[src/rtl/dual_issue_queue.sv]
// Decoded-instruction FIFO that accepts up to two entries per cycle and
// presents the oldest one or two for issue to pipe A (any type) and pipe B (ALU only).
module dual_issue_queue #(
  parameter int DEPTH     = 8,
  parameter int PAYLOAD_W = 128
) (
  input  logic                   clk,
  input  logic                   rst,
  input  logic                   flush,
  input  logic [1:0]             in_valid,
  input  logic [4:0]             in_rd_0,
  input  logic [4:0]             in_rd_1,
  input  logic                   in_we_0,
  input  logic                   in_we_1,
  input  logic [4:0]             in_rs1_0,
  input  logic [4:0]             in_rs1_1,
  input  logic [4:0]             in_rs2_0,
  input  logic [4:0]             in_rs2_1,
  input  logic [9:0]             in_type_0,
  input  logic [9:0]             in_type_1,
  input  logic                   in_br_0,
  input  logic                   in_br_1,
  input  logic [PAYLOAD_W-1:0]   in_payload_0,
  input  logic [PAYLOAD_W-1:0]   in_payload_1,
  output logic                   in_ready,
  output logic [1:0]             iss_valid,
  output logic [PAYLOAD_W-1:0]   iss_payload_a,
  output logic [PAYLOAD_W-1:0]   iss_payload_b,
  input  logic                   iss_ready,
  output logic [$clog2(DEPTH):0] count,
  output logic [31:0]            dual_cnt
);
  localparam int AW = $clog2(DEPTH);
  localparam int CW = AW + 1;
  localparam logic [9:0] TYPE_ALU = 10'h001;

  typedef struct packed {
    logic [4:0]           rd;
    logic                 we;
    logic [4:0]           rs1;
    logic [4:0]           rs2;
    logic [9:0]           ty;
    logic                 br;
    logic [PAYLOAD_W-1:0] payload;
  } entry_t;

  entry_t        mem_q [DEPTH];
  logic [AW-1:0] head_q, head_d, tail_q, tail_d;
  logic [AW-1:0] head_nx, wr1_idx;
  logic [CW-1:0] count_q, count_d;
  logic [31:0]   dual_cnt_q, dual_cnt_d;
  logic [1:0]    n_enq, n_iss;
  logic          raw, waw, pair_ok;
  entry_t        ent_a, ent_b;

  assign head_nx  = head_q + AW'(1);
  assign ent_a    = mem_q[head_q];
  assign ent_b    = mem_q[head_nx];
  assign in_ready = (count_q <= CW'(DEPTH - 2));
  assign count    = count_q;
  assign dual_cnt = dual_cnt_q;

  // Pairing rules: r0 writes never create hazards; branches only ever issue in pipe A.
  assign raw = ent_a.we && (ent_a.rd != '0) &&
               ((ent_b.rs1 == ent_a.rd) || (ent_b.rs2 == ent_a.rd));
  assign waw = ent_a.we && ent_b.we && (ent_a.rd == ent_b.rd) && (ent_a.rd != '0);
  assign pair_ok = !raw && !waw && !ent_a.br && (ent_b.ty == TYPE_ALU) && !ent_b.br;

  assign iss_valid[0]  = (count_q != '0);
  assign iss_valid[1]  = (count_q >= CW'(2)) && pair_ok;
  assign iss_payload_a = ent_a.payload;
  assign iss_payload_b = ent_b.payload;

  assign n_enq   = in_ready ? ({1'b0, in_valid[0]} + {1'b0, in_valid[1]}) : 2'd0;
  assign n_iss   = iss_ready ? ({1'b0, iss_valid[0]} + {1'b0, iss_valid[1]}) : 2'd0;
  // A lone slot-1 instruction is compacted down to the tail position.
  assign wr1_idx = tail_q + AW'(in_valid[0]);

  always_ff @(posedge clk) begin
    if (in_ready && !flush) begin
      if (in_valid[0])
        mem_q[tail_q] <= '{in_rd_0, in_we_0, in_rs1_0, in_rs2_0, in_type_0, in_br_0, in_payload_0};
      if (in_valid[1])
        mem_q[wr1_idx] <= '{in_rd_1, in_we_1, in_rs1_1, in_rs2_1, in_type_1, in_br_1, in_payload_1};
    end
  end

  always_comb begin
    head_d     = head_q;
    tail_d     = tail_q;
    count_d    = count_q;
    dual_cnt_d = dual_cnt_q;
    if (flush) begin
      head_d  = '0;
      tail_d  = '0;
      count_d = '0;
    end else begin
      head_d  = head_q + AW'(n_iss);
      tail_d  = tail_q + AW'(n_enq);
      count_d = count_q + CW'(n_enq) - CW'(n_iss);
      if (iss_ready && (iss_valid == 2'b11))
        dual_cnt_d = dual_cnt_q + 32'd1;
    end
  end

  always_ff @(posedge clk or posedge rst) begin
    if (rst) begin
      head_q     <= '0;
      tail_q     <= '0;
      count_q    <= '0;
      dual_cnt_q <= '0;
    end else begin
      head_q     <= head_d;
      tail_q     <= tail_d;
      count_q    <= count_d;
      dual_cnt_q <= dual_cnt_d;
    end
  end

  always_ff @(posedge clk) begin
    if (!rst) begin
      assert (iss_valid != 2'b10);
      assert (count_q <= CW'(DEPTH));
    end
  end
endmodule

[config.mk]
export PLATFORM = asap7
export DESIGN_NAME = dual_issue_queue
export DESIGN_NICKNAME = d
export VERILOG_FILES = /design/src/rtl/dual_issue_queue.sv
export SDC_FILE = /design/constraint.sdc
export NUM_CORES = 2
export LEC_CHECK = 0
export ABC_AREA = 1
export BUFFER_PORTS_ARGS = -buffer_cell BUFx2_ASAP7_75t_R
export CELL_PAD_IN_SITES_DETAIL_PLACEMENT = 1
export CELL_PAD_IN_SITES_GLOBAL_PLACEMENT = 1
export CORE_UTILIZATION = 40
export CORNER = TC
export CTS_CLUSTER_DIAMETER = 20
export CTS_CLUSTER_SIZE = 24
export DETAILED_ROUTE_END_ITERATION = 12
export PLACE_DENSITY_LB_ADDON = 0.15
export SYNTH_ARGS = -nofsm -noshare
export SYNTH_HDL_FRONTEND = slang
export SYNTH_SLANG_ARGS = --single-unit
[constraint.sdc]
# times in ps, capacitances in fF
create_clock -name clk -period 606 [get_ports clk]
set_clock_uncertainty 15 [all_clocks]
set_input_delay 0 -clock clk [delete_from_list [all_inputs] [get_ports clk]]
set_output_delay 0 -clock clk [all_outputs]
set_load 10 [all_outputs]
Yosys cells after proc, flatten, opt, wreduce, memory -nomap -nowiden. Memory sizes are Yosys's and may differ from the RTL's. Index checks and enable logic that the tools add are counted. W data, S select, Z words.

Input bits: 316. Logic and storage cells: 54. Bits in writable memories: 1240. Memories: 1. Bits in registers: 42.

$add $sub $neg: 9. Reductions and logical operators: 21. Equal/unequal tests: 5. Bitwise gates (word level): 1. $lt $le $gt $ge: 2. Mux-type cells: 11.

Memories: mem_q (words 8, width 155, rd ports 2, clocked after memory_dff 0, write ports 2, RTL line 47) `entry_t mem_q [DEPTH];`.

Operator list (count): $add A32 B1 Y32 const B (1); $eq A5 B5 Y1 (3); $logic_and A1 B1 Y1 (12); $eq A10 B1 Y1 const B (1); $add A3 B2 Y3 (2); $mux W1 (6); $mux W3 (2); $logic_not A1 Y1 (5); $reduce_bool A5 Y1 (1); $add A1 B1 Y2 (2); $add A4 B2 Y4 (1); $ge A4 B2 Y1 const B (1); $le A4 B3 Y1 const B (1); $mux W2 (2); $mux W4 (1); $reduce_bool A4 Y1 (1); $sub A4 B2 Y4 (1); $add A3 B1 Y3 (1); $add A3 B1 Y3 const B (1); $eq A2 B2 Y1 const B (1); $reduce_and A2 Y1 (1); $logic_or A1 B1 Y1 (1); $not A1 Y1 (1).

Logic depth before layout (Yosys ltp). An unclocked memory read counts as a cell.

Depth after elaboration: 15. Depth in mapped cells: 21.

Least setup slack after synthesis. No wires, ideal clock.

Path kind: register to register. Start: register head_q[1]. End: register count_q[2] (netlist: count[2]). Setup slack: -44.8 ps. Data arrival time: 609.9 ps. Buffers on the path: 3. Stages on the path, launching flop included: 19. Period minus slack after synthesis: 650.8 ps. Path through: DFFASRHQNx1 BUFx6f INVx5 NAND2x1 BUFx3 NOR2x1 OR4x1 AOI21x1 XNOR2x2 NAND2x1 NOR2x1 OAI21x1 AND2x4 NAND2x2 BUFx2 FAx1 FAx1 FAx1 NOR2x1.

Cells in the longest elaborated chain, start to end: 15. Elaborated cells on any way between the ends: 26. Those cells by class: add/sub (3); eq/ne (4); mux (2); reduce/logical (16); memory (1).

Ends and longest elaborated chain: start: declaration (RTL line 48) `logic [AW-1:0] head_q, head_d, tail_q, tail_d;`; start signal: assignment (RTL line 108) `head_q <= '0;`; start signal: assignment (RTL line 113) `head_q <= head_d;`; $add A3 B1 Y3 (RTL line 56) `assign head_nx = head_q + AW'(1);`; $mem_v2 Z8 W155 (*); $eq A5 B5 Y1 (tied with other cells) (RTL line 65) `((ent_b.rs1 == ent_a.rd) || (ent_b.rs2 == ent_a.rd));`; $logic_or A1 B1 Y1 or $logic_and A1 B1 Y1 (tied branches) (RTL line 65, 66); $logic_and A1 B1 Y1 (on tied branches) (RTL line 64, 66); $logic_not A1 Y1 (RTL line 67) `assign pair_ok = !raw && !waw && !ent_a.br && (ent_b.ty == TYPE_ALU) && !ent_b.br;`; $logic_and A1 B1 Y1 (3 in a row) (RTL line 67); $logic_and A1 B1 Y1 (*) (RTL line 67); $logic_and A1 B1 Y1 (*) (RTL line 70) `assign iss_valid[1] = (count_q >= CW'(2)) && pair_ok;`; named net iss_valid[1] (RTL line 26) `output logic [1:0] iss_valid,`; $add A1 B1 Y2 (*) (RTL line 75) `assign n_iss = iss_ready ? ({1'b0, iss_valid[0]} + {1'b0, iss_valid[1]}) : 2'd0;`; $mux W2 (*) (RTL line 75); $sub A4 B2 Y4 (*) (RTL line 100) `count_d = count_q + CW'(n_enq) - CW'(n_iss);`; $mux W4 (*) (RTL line 93) `if (flush) begin`; named net count_d[2] (RTL line 50) `logic [CW-1:0] count_q, count_d;`; end signal: assignment (RTL line 115) `count_q <= count_d;`; end: declaration (RTL line 50).

The timed path passes the listed nets; every way through them passes the cells marked *. A chain may end at the register's enable or synchronous reset.

Final worst setup path.
Start: register head_q[0]. End: output iss_payload_b[56].

Cells in the longest elaborated chain, start to end: 2.

Ends and longest elaborated chain: $add A3 B1 Y3 (RTL line 56); $mem_v2 Z8 W155; end: declaration (RTL line 28) `output logic [PAYLOAD_W-1:0] iss_payload_b,`.

No other way between the ends.

==> results.py <==
metrics = {
    "die": {
        "core_area_um2": 2700,
        "start_util_pct": 40.2,
        "rows": 192,
        "fp.dieW_um": 54.0,
        "die_area_um2": 2920,
        "die_height_um": 54.0,
        "ioPinCount": 611,
    },
    "clocking": {
        "clkSinkCount": 1282,
        "cts_buffer_depth": 3,
        "cts_root_buf": "BUFx16f",
        "tritoncts": "done",
        "cts.htree.levels": 2,
        "clk_latency_ps": 107,
        "cts_made_buffers": 59,
        "clk_pin_slew_ps": 19,
    },
    "power_and_ir_drop": {
        "leakagePower_nw": 1190,
        "finalPower_mw": 15.8,
        "p_per_area_nw_per_um2": 11800,
        "vdd_drop_max_mv": 5.11,
    },
    "critical_path": {
        "crit_chain": "BUFx6f, NOR2x2, BUFx3, BUFx6f, BUFx12f, AND2x4, AO21x1, OA21x2, AO21x1, BUFx2",
        "cp-startpoint": "head_q[0]",
        "crit_cells": 10,
        "crit_fanout": 111,
        "critPathCapture": "iss_payload_b[56]",
        "crit_buf_inv": 5,
        "rrSetupSlack_ps": 0.6,
        "crit_slowest_cell": "DFFASRHQNx1",
        "crit_path_start_kind": "flop",
        "r2r_start": "head_q[0]",
        "crit_type": "flop to output port",
        "max_stage_delay_ps": 66,
        "crit_path_end_kind": "output port",
        "r2r_cells": 19,
        "crit_arrival_ps": 647,
        "cp_top_family": "buffers and inverters",
        "required_ps": 591,
        "timing.rr.end": "count[2]",
    },
    "synthesis": {
        "synth_top_flop_cell": "DFFHQNx1",
        "synth_common_cells": "INVx1, DFFHQNx1, AO21x1, AO22x1, AO221x1",
        "synthCells": 8585,
        "ys_ff_latch": 1282,
        "synth-warning-count": 1,
        "async_reset_ff_share_pct": 3.28,
        "synth_area_leaders": "DFFHQNx1, AO221x1, AO22x1",
        "yosys.area.top_type_share_pct": 33.4,
        "syn-cell-area_um2": 1080,
        "ys_types": 42,
        "synth_seq_area_share_pct": 34.8,
        "yosysTopAreaCell": "DFFHQNx1",
        "syn_area_per_cell_um2": 0.126,
        "synth.most_common_cell": "INVx1",
    },
    "finish": {
        "syn_to_final_growth_pct": 23.1,
        "diodes": 0,
        "postLayoutCoreUtil_pct": 49.5,
        "finalNetCount": 11501,
        "drive_gt1_share_pct": 38.8,
        "fillers": 18656,
    },
    "drt": {
        "drc": 0,
        "drt-total-wl_mm": 45.4,
        "wl_m3_mm": 22.5,
        "dr.pass1.iters": 8,
        "routedLengthm2_mm": 15.4,
        "viasPerCell": 9.00,
        "ant_nets": 0,
        "dr_wl_m4_mm": 5.97,
        "num_vias": 105965,
        "avgRoutedWirePerCell_um": 3.85,
        "drt_iter0_drc": 3051,
    },
    "run": {
        "drv_cap": 0,
    },
    "timing": {
        "worst_pin_slew_ps": 350,
        "setup_viol": 78,
        "timing.slew.headroom_pct": -9.51,
        "min_period_ps": 662,
        "slew_violations": 47,
        "max_freq_mhz": 1510,
        "hold_viol": 0,
        "rsz0062_at_grt": "yes",
        "fin_crit_sh_pct": 109,
        "setup_slack_ps": -55.8,
    },
    "global_routing": {
        "first_global_vias": 89921,
        "gr-total-overflow": 0,
        "grt_pass1_wl_mm": 59.5,
        "grt_max_degree": 169,
        "grt_util_all_layers_pct": 16.8,
    },
    "placement": {
        "io_buffers": 610,
        "place_congestion": 0.585,
        "dp_hpwl_mm": 23.2,
    },
    "run_status": {
        "outcome": "finished with violations",
        "failed_checks": "max-slew violations, negative setup slack",
    },
    "hold_path": {
        "hp-class": "input port to flop",
    },
}
## power by group
part	internal (mW)	switching [mW]	leakage (nW)
sequential	4.60	0.707	286
clock	0.984	0.894	43.4
combinational	3.64	4.97	856
## kinds of logic (layout without fill, tap and decap cells)
group | Yosys count | after routing | share of synthesized area [%]
AND/OR/NAND/NOR | 1220 | 1220 | 10.1
flip-flops | 1282 | 1282 | 34.8
adder cells (fa/ha/maj) | 5 | 5 | 0.0942
AO/OA/AOI/OAI | 3694 | 3694 | 42.5
buffers and inverters | 2332 | 4897 | 11.7
other | 1 | 42 | 0.00404
XOR/XNOR | 51 | 51 | 0.756
## what timing repair did
item	4_1_cts	5_1_grt
resized for setup	57	186
setup buffers	3	38
pin swaps	2	32
cloned	7	26
hold buffers	1860	563
endpoints found under the hold margin	1323	507
endpoints found under the setup margin	224	201
## how the worst min path moves through the flow
| stage | start | end | depth (start not counted) |
|---|---|---|---|
| after floorplan | in_payload_0[0] | mem_q[6][0] | 1 |
| after global placement | in_payload_0[77] | mem_q[7][77] | 2 |
| after detailed placement | in_payload_0[81] | mem_q[7][81] | 2 |
| after CTS | in_payload_0[8] | mem_q[7][8] | 2 |
| after global routing | in_payload_1[120] | mem_q[7][120] | 7 |
| final | in_payload_1[59] | mem_q[7][59] | 7 |
## state kept, by name, summed over array words and instances, names as in the netlist
name and count:
tail_q 3, mem_q 1240, count 4, dual_cnt 32, head_q 3
## tightest hold or removal path, cell delays in order
cell and delay (ps):
BUFx2 15, BUFx2 17, BUFx2 17, BUFx2 18, BUFx2 18, BUFx2 25, AO221x1 28
## stage by stage
| stage | setup TNS (ps) | instances | cell area (um^2) | setup WS, ps | hold slack (ps) |
|---|---|---|---|---|---|
| finish | -1993 | 11769 | 1330 | -55.8 | 5.62 |
| global route | -2188 | 11769 | 1330 | -48.2 | 0.316 |
| CTS | 0 | 11142 | 1280 | 1.08 | -99.3 |
| detailed placement | 0 | 9200 | 1110 | 9.73 | 17.5 |
| global placement | 0 | 9200 | 1110 | 12.8 | 17.1 |
| floorplan | 0 | 8626 | 1090 | 1.02 | -6.80 |
## cells in the final DEF (no fill, tap or decap), drive strengths merged, types with 171 or more instances in the layout
cell	netlist	layout
AND2	587	587
AND3	357	357
AO21	1021	1021
AO22	802	802
AO221	793	793
AOI221	311	311
BUF	802	3364
DFFHQN	1240	1240
INV	1530	1531
NOR2	171	171
OA21	286	286
OAI21	386	386
## cell type report
type                       count  area [um^2]  area share, %
multi-input combinational   4970          581           43.5
sequential                  1282          378           28.3
timing repair buffer        3295          262           19.7
inverter                    1530         67.4           5.05
clock buffer                  69         26.3           1.97
tap                          578         16.9           1.26
tie                           42         1.84          0.138
clock inverter                 3        0.904         0.0678
## per-layer routing
metal | part of all wire [%] | GRT usage, %
M2 | 34 | 38.3
M3 | 50 | 35.9
M7 | 0.011 | 0
M6 | 0.011 | 0
M5 | 3.2 | 2.85
M4 | 13 | 4.23
Note: power is estimated with default switching activity, not from simulation.
